--- src/rtl/pipeline_sequencer.sv ---
`default_nettype none
// ============================================================================
// Module   : pipeline_sequencer
// Purpose  : CPU pipeline-advance strobe generator (free-run/step/burst/halt)
//            plus regfile port scheduler and debug scan address counter.
// Revision : 1.0  initial release
// ============================================================================
module pipeline_sequencer #(
   parameter int DIV_W = 6,
   parameter int CNT_W = 8,
   parameter int PC_W  = 8,
   parameter int RA_W  = 4
) (
   input  logic             CLK,
   input  logic             RST_N,
   input  logic             PAUSE,
   input  logic             STEP,
   input  logic             BURST_GO,
   input  logic [CNT_W-1:0] BURST_LEN,
   input  logic [DIV_W-1:0] DIV,
   input  logic             BP_EN,
   input  logic [PC_W-1:0]  BP_ADDR,
   input  logic [PC_W-1:0]  PC,
   input  logic             RESUME,
   output logic             ADV,
   output logic             WB_WIN,
   output logic [1:0]       PORT_SEL,
   output logic [RA_W-1:0]  SCAN_RA,
   output logic             SCAN_VALID,
   output logic [1:0]       STATE,
   output logic [CNT_W-1:0] BURST_REM,
   output logic             HALTED
);

   typedef enum logic [1:0] {
      ST_PAUSED = 2'd0,
      ST_RUN    = 2'd1,
      ST_BURST  = 2'd2,
      ST_HALT   = 2'd3
   } state_t;

   state_t           state_q, state_d;
   logic [DIV_W-1:0] div_cnt_q, div_cnt_d;
   logic [DIV_W-1:0] div_max;
   logic [CNT_W-1:0] burst_rem_q, burst_rem_d;
   logic [RA_W-1:0]  scan_ra_q, scan_ra_d;
   logic             adv_q, adv_d;
   logic             wb_q;
   logic             step_pend_q, step_pend_d;
   logic             running, keep_running;
   logic             div_tc, bp_hit, step_ok;
   logic [1:0]       port_sel;

   // DIV=0 is treated as DIV=1 so strobes are always at least 2 CLKs apart
   assign div_max = (DIV == '0) ? DIV_W'(1) : DIV;
   assign running = (state_q == ST_RUN) || (state_q == ST_BURST);
   assign div_tc  = running && (div_cnt_q >= div_max);
   assign bp_hit  = running && wb_q && BP_EN && (PC == BP_ADDR);

   always_comb begin
      state_d      = state_q;
      burst_rem_d  = burst_rem_q;
      step_pend_d  = step_pend_q;
      div_cnt_d    = div_cnt_q;
      adv_d        = 1'b0;
      step_ok      = 1'b0;
      keep_running = 1'b0;

      case (state_q)
         ST_PAUSED: begin
            if (!PAUSE) begin
               state_d = ST_RUN;
            end else if (BURST_GO && (BURST_LEN != '0)) begin
               state_d     = ST_BURST;
               burst_rem_d = BURST_LEN;
            end else begin
               step_ok = STEP;
            end
         end
         ST_RUN: begin
            if (bp_hit) begin
               state_d = ST_HALT;
            end else if (PAUSE) begin
               state_d = ST_PAUSED;
            end
         end
         ST_BURST: begin
            if (div_tc) begin
               burst_rem_d = burst_rem_q - CNT_W'(1);
            end
            if (bp_hit) begin
               state_d = ST_HALT;
            end else if (!PAUSE) begin
               state_d     = ST_RUN;
               burst_rem_d = '0;
            end else if (div_tc && (burst_rem_q == CNT_W'(1))) begin
               state_d = ST_PAUSED;
            end
         end
         default: begin
            if (RESUME) begin
               state_d     = PAUSE ? ST_PAUSED : ST_RUN;
               burst_rem_d = '0;
            end else begin
               step_ok = STEP;
            end
         end
      endcase

      keep_running = running && ((state_d == ST_RUN) || (state_d == ST_BURST));

      // A terminal count already reached is honoured even if the state moves on
      if (div_tc) begin
         adv_d     = 1'b1;
         div_cnt_d = '0;
      end else if (keep_running) begin
         div_cnt_d = div_cnt_q + DIV_W'(1);
      end else begin
         div_cnt_d = '0;
      end

      // A pending step fires right after the write window; further steps are dropped
      if (step_pend_q && wb_q) begin
         adv_d       = 1'b1;
         step_pend_d = 1'b0;
      end else if (step_ok) begin
         if (adv_q) begin
            step_pend_d = 1'b1;
         end else begin
            adv_d = 1'b1;
         end
      end
   end

   always_comb begin
      port_sel = 2'b00;
      if (wb_q) begin
         port_sel = 2'b10;
      end else if (adv_q) begin
         port_sel = 2'b01;
      end
   end

   assign scan_ra_d = (port_sel == 2'b00) ? (scan_ra_q + RA_W'(1)) : scan_ra_q;

   always_ff @(posedge CLK) begin
      if (!RST_N) begin
         state_q     <= ST_PAUSED;
         div_cnt_q   <= '0;
         burst_rem_q <= '0;
         scan_ra_q   <= '0;
         adv_q       <= 1'b0;
         wb_q        <= 1'b0;
         step_pend_q <= 1'b0;
      end else begin
         state_q     <= state_d;
         div_cnt_q   <= div_cnt_d;
         burst_rem_q <= burst_rem_d;
         scan_ra_q   <= scan_ra_d;
         adv_q       <= adv_d;
         wb_q        <= adv_q;
         step_pend_q <= step_pend_d;
      end
   end

   assign ADV        = adv_q;
   assign WB_WIN     = wb_q;
   assign PORT_SEL   = port_sel;
   assign SCAN_RA    = scan_ra_q;
   assign SCAN_VALID = (port_sel == 2'b00);
   assign STATE      = state_q;
   assign BURST_REM  = burst_rem_q;
   assign HALTED     = (state_q == ST_HALT);

endmodule
`default_nettype wire

--- config.mk ---
export PLATFORM = ihp-sg13g2
export DESIGN_NAME = pipeline_sequencer
export DESIGN_NICKNAME = d
export VERILOG_FILES = /design/src/rtl/pipeline_sequencer.sv
export SDC_FILE = /design/constraint.sdc
export NUM_CORES = 1
export LEC_CHECK = 0
export ABC_AREA = 1
export BUFFER_PORTS_ARGS = -buffer_cell sg13g2_buf_4
export CAP_MARGIN = 20
export CELL_PAD_IN_SITES_DETAIL_PLACEMENT = 0
export CELL_PAD_IN_SITES_GLOBAL_PLACEMENT = 1
export CORE_UTILIZATION = 30
export CTS_CLUSTER_DIAMETER = 120
export DETAILED_ROUTE_END_ITERATION = 7
export GPL_TIMING_DRIVEN = 0
export PLACE_DENSITY = 0.65
export SLEW_MARGIN = 20
export SYNTH_ARGS = -nofsm -noshare
export SYNTH_HDL_FRONTEND = slang
export SYNTH_SLANG_ARGS = --single-unit
--- constraint.sdc ---
create_clock -name CLK -period 1.5 [get_ports CLK]
set_clock_uncertainty 0.1 [all_clocks]
set_input_delay 0.15 -clock CLK [delete_from_list [all_inputs] [get_ports CLK]]
set_output_delay 0.15 -clock CLK [all_outputs]
set_load 0.02 [all_outputs]
==> impl_metrics.json, run 1 <==
{
  "wl_per_cell_um": 19.3,
  "rsz0062_at_grt": "yes",
  "finalNonFillerCells": 325,
  "drv_slew": 0,
  "clock_latency_ns": 0.19,
  "root_buffer": "buf_4",
  "hold_viol": 0,
  "antenna_found_initial": 0,
  "dr_wl_metal4_um": 35,
  "clockBufferDepth": 2,
  "drive_above_1_share_pct": 32.0,
  "remaining_drc_errors": 0,
  "core_area_sq_um": 8670,
  "powerDensity_nw_per_um2": 341,
  "area_growth_pct": 48.7,
  "yosys.cell_types.count": 25,
  "fin_tns_setup_ns": 0,
  "grt_first_pass_wirelength_um": 9500,
  "drtPass1Iterations": 4,
  "final_cell_area_sq_um": 4100,
  "drtIter0Drc": 64,
  "die_h_um": 131,
  "gp_congestion": 0.509,
  "top_layer": "Metal4",
  "synth-seq-cells": 23,
  "seq_area_frac_synth_pct": 40.9,
  "dp_hpwl_um": 5000,
  "max_freq_mhz": 684,
  "finalCritPeriodShare_pct": 97.5,
  "cp_max_fo": 6,
  "total_power_mw": 1.40,
  "crit_required_ns": 1.48,
  "htree_levels": 2,
  "post_dp_cell_area_sq_um": 3730,
  "vdd_drop_max_mv": 2.89,
  "postRouteAntennaNets": 0,
  "period_needed_ns": 1.46,
  "fin_util_pct": 47.3,
  "synthesis.area_sq_um": 2750,
  "start_kind": "flip-flop",
  "wl_um": 6260,
  "die_w_um": 131,
  "drv_cap": 0,
  "cts_tree": "built",
  "wl_metal3_um": 2790,
  "dieArea_sq_um": 17100,
  "dp.cells": 299,
  "worstMarginPinSlew_ns": 0.354,
  "num_vias": 1592,
  "drv_fanout": 0,
  "nWellTaps": 0,
  "slew-limit-headroom_pct": 85.9,
  "status": "completed",
  "numPortBuffers": 55,
  "ios": 57,
  "clkTransAtPathRegs_ns": 0.05,
  "path_class": "reg -> reg",
  "setup_viol": 0,
  "p_leak_nw": 301,
  "cp.arrival_ns": 1.44,
  "cts.sinks": 23,
  "num_rows": 24,
  "grt_pass1_vias": 1577,
  "yosys_warnings": 1,
  "fin_nets": 363,
  "min-delay-path-class": "in -> reg",
  "syn_inst": 219,
  "grt.total_usage_pct": 4.88,
  "end_kind": "flip-flop",
  "metal2_length_um": 3430,
  "n_antenna_cell": 0,
  "avgSynthCellArea_sq_um": 12.6,
  "overflow": 0,
  "start_util_pct": 31.8,
  "grt_start_max_net_pins": 9,
  "via_per_inst": 4.90,
  "numCtsBuffers": 5
}
[cell usage after synthesis]
cell type,instances,area [sq um]
inv_1,37,201
nor2_1,36,261
nand2_1,26,189
dfrbpq_1,23,1130
a21oi_1,21,191
o21ai_1,15,136
nor3_1,14,127
nand3_1,7,63.5
xnor2_1,7,102
nand2b_1,5,45.4
nor2b_1,4,36.3
a22oi_1,3,32.5
nor4_1,3,32.7
buf_1,2,14.5
inv_2,2,14.5
nand2_2,2,21.8
nand2b_2,2,29.0
nand4_1,2,21.8
nor2_2,2,21.8
a21oi_2,1,14.5
nand3b_1,1,12.7
nor3_2,1,16.3
nor4_2,1,21.8
tiehi,1,7.26
xor2_1,1,14.5
[stage by stage]
stage	hold slack [ns]	setup WS, ns
6_report	0.0452	0.0382
5_1_grt	0.0330	-0.115
4_1_cts	0.0375	-0.00443
3_5_place_dp	0.164	-0.184
3_3_place_gp	0.165	-0.187
2_1_floorplan	0.146	0.0580
[timing repair]
action | 4_1_cts | 5_1_grt
gates resized for setup | 2 | 29
setup buffers | 4 | 16
pin swaps | 1 | 13
setup endpoints to repair | 14 | 14
hold buffers | 0 | 0
[flip-flops by register name, indices dropped and copies added, names as in the netlist]
signal / flops
step_pend_q: 1
ADV: 1
WB_WIN: 1
STATE: 2
div_cnt_q: 6
SCAN_RA: 4
BURST_REM: 8
[power by group]
part	total, mW	internal [mW]	switching (mW)
Clock	0.264	0.125	0.139
Sequential	0.889	0.869	0.0200
Combinational	0.246	0.123	0.123
Total	1.40	1.12	0.282
[cells by family after synthesis]
| kind of cell | count (synthesis) | share of synthesized area (%) |
|---|---|---|
| buffers and inverters | 41 | 8.37 |
| xor gates and xnor gates | 8 | 4.22 |
| AOI/OAI and AO/OA | 40 | 13.6 |
| other | 1 | 0.264 |
| DFF | 23 | 40.9 |
| and+or+nand+nor | 106 | 32.7 |
[area by class of cell]
type	instances	area, sq um
Sequential cell	23	1140
Clock buffer	5	72.6
Multi-Input combinational cell	154	1470
Fill cell	569	4570
Timing Repair Buffer	78	1000
Clock inverter	1	5.44
Tie cell	23	167
Buffer	2	14.5
Inverter	39	229
[worst max-delay path, cell delays in order, from the launching register on]
cell and delay (ns):
dfrbpq_2 0.20, xnor2_1 0.12, inv_2 0.06, nand2_2 0.05, nor4_2 0.09, nor2b_2 0.13
nand4_1 0.09, buf_2 0.11, nand2b_2 0.04, nor2_2 0.04, nand2_2 0.03, nand3_1 0.07
buf_4 0.11, buf_1 0.07, nor2_2 0.04
[path summary, 6_finish.rpt]
| path | start | endpoint | slack [ns] | cells past startpoint |
|---|---|---|---|---|
| setup / recovery | STATE[0] | div_cnt_q[0] | 0.04 | 14 |
| hold / removal | RST_N | BURST_REM[1] | 0.05 | 3 |
| setup reg to reg | STATE[0] | div_cnt_q[0] | 0.04 | 14 |
| hold reg to reg | div_cnt_q[0] | div_cnt_q[0] | 0.17 | 1 |
[placed cells by master, fill, tap and decap left out, types with 11 or more instances in the layout]
| cell type | count |
|---|---|
| buf_4 | 62 |
| inv_1 | 35 |
| nor2_1 | 32 |
| tiehi | 23 |
| a21oi_1 | 19 |
| dfrbpq_1 | 18 |
| nand2_1 | 18 |
| buf_1 | 18 |
| o21ai_1 | 15 |
| nor3_1 | 11 |
[layer usage]
| metal | track usage [%] | vias up |
|---|---|---|
| Metal5 | 0 | - |
| Metal4 | 0 | 0 |
| Metal3 | 7.95 | 6 |
| Metal2 | 12.1 | 675 |
| Metal1 | - | 911 |
No activity file was read; power rests on OpenSTA's default activity.
==> inputs of run 2 (changes only) <==
--- a/config.mk
+++ b/config.mk
@@ -10,6 +10,7 @@
 export CAP_MARGIN = 20
 export CELL_PAD_IN_SITES_DETAIL_PLACEMENT = 0
 export CELL_PAD_IN_SITES_GLOBAL_PLACEMENT = 1
+export CORE_ASPECT_RATIO = 1.75
 export CORE_UTILIZATION = 30
 export CTS_CLUSTER_DIAMETER = 120
 export DETAILED_ROUTE_END_ITERATION = 7
==> impl_metrics.json, run 2 (synthesis gave the netlist of run 1 again) <==
{
  "drv_cap": 0,
  "postRouteAntennaNets": 0,
  "clkTransAtPathRegs_ns": 0.05,
  "wl_um": 6580,
  "final_cell_mix": "61 x buf_4, 34 x inv_1, 30 x nor2_1, 23 x tiehi, 18 x dfrbpq_1",
  "path_class": "reg -> reg",
  "cp_max_fo": 6,
  "dp.cells": 299,
  "rsz0062_at_grt": "yes",
  "end_kind": "flip-flop",
  "cts_tree": "built",
  "wl_per_cell_um": 20.6,
  "ios": 57,
  "grt.total_usage_pct": 5.38,
  "total_power_mw": 1.40,
  "holdBufCountCts": 0,
  "num_rows": 33,
  "largest_reg_flops": 8,
  "drtPass1Iterations": 4,
  "period_needed_ns": 1.45,
  "numCtsBuffers": 5,
  "fin_util_pct": 45.4,
  "via_per_inst": 4.70,
  "dp_hpwl_um": 5580,
  "n_antenna_cell": 0,
  "grt_start_max_net_pins": 9,
  "metal2_length_um": 4350,
  "drive_above_1_share_pct": 33.8,
  "die_h_um": 162,
  "core_area_sq_um": 8980,
  "clockBufferDepth": 2,
  "start_util_pct": 30.7,
  "num_vias": 1503,
  "hold-worst-slack_ns": 0.0497,
  "start_kind": "flip-flop",
  "drtIter0Drc": 61,
  "status": "completed",
  "wl_metal3_um": 2170,
  "drv_fanout": 0,
  "gp_congestion": 0.498,
  "fin_tns_setup_ns": 0,
  "antenna_found_initial": 0,
  "grt_first_pass_wirelength_um": 10200,
  "clock_latency_ns": 0.19,
  "slew-limit-headroom_pct": 87.5,
  "max_freq_mhz": 690,
  "overflow": 0,
  "htree_levels": 2,
  "min-delay-path-class": "in -> reg",
  "finalNonFillerCells": 320,
  "fin_nets": 358,
  "dr_wl_metal4_um": 57,
  "final_common_cell": "buf_4",
  "setup_viol": 0,
  "numPortBuffers": 55,
  "crit_required_ns": 1.47,
  "vdd_drop_max_mv": 4.51,
  "worstMarginPinSlew_ns": 0.314,
  "remaining_drc_errors": 0,
  "grt_pass1_vias": 1574,
  "drv_slew": 0,
  "area_growth_pct": 48.0,
  "cp.arrival_ns": 1.42,
  "hold_viol": 0,
  "finalCritPeriodShare_pct": 96.7,
  "p_leak_nw": 318,
  "nWellTaps": 0,
  "root_buffer": "buf_4",
  "dieArea_sq_um": 17400,
  "die_w_um": 107,
  "cts.sinks": 23,
  "powerDensity_nw_per_um2": 344,
  "nFillCells": 616
}
run 2: worst max-delay path, stage by stage (launching register included):
cell and delay (ns):
dfrbpq_2 0.21, nor2_2 0.05, nor2_1 0.08, nand2_2 0.06, nor2_2 0.06, nand2_2 0.06
nand2_2 0.04, nand2_2 0.04, nand2_2 0.05, nand3_1 0.11, buf_2 0.13, inv_4 0.05
buf_1 0.08, a21oi_2 0.05, o21ai_1 0.09, a21oi_1 0.07
run 2: what timing repair did:
action                                  in CTS  in global routing
endpoints found under the setup margin      14                 14
endpoints found under the hold margin        0                  0
pin swaps                                    4                  9
gates resized for setup                      9                 26
setup buffers                                8                  7
run 2: stage by stage:
stage	worst slack, ns	instance area, sq um
after CTS	0.00267	3920
after detailed placement	-0.263	3730
after floorplan	0.0580	2910
after global routing	-0.0761	4080
after global placement	-0.228	3710
final	0.0500	4080
run 2: layer usage:
metal	global-route usage [%]	up-vias	part of all wire, %
Metal4	0	0	0.87
Metal1	-	903	-
Metal2	15.8	592	66
Metal3	6.64	8	33
Metal5	0	-	0
run 2: area by class of cell:
type,instances,area [sq um],area share (%)
Multi-Input combinational cell,154,1500,36.7
Sequential cell,23,1140,27.9
Timing Repair Buffer,73,956,23.5
Inverter,39,227,5.57
Tie cell,23,167,4.10
Clock buffer,5,72.6,1.78
Buffer,2,14.5,0.356
Clock inverter,1,5.44,0.134
run 2: path summary, 6_finish.rpt:
path	startpoint	end	slack, ns	depth (start not counted)
worst max-delay path	div_cnt_q[3]	BURST_REM[3]	0.05	15
worst min-delay path	RST_N	BURST_REM[0]	0.05	3
worst max register to register	div_cnt_q[3]	BURST_REM[3]	0.05	15
worst min register to register	div_cnt_q[0]	div_cnt_q[0]	0.18	1
run 2: power breakdown:
group	switching (mW)	internal, mW	total [mW]
clock network	0.139	0.125	0.264
registers	0.0212	0.868	0.890
logic	0.125	0.122	0.247
total	0.286	1.12	1.40
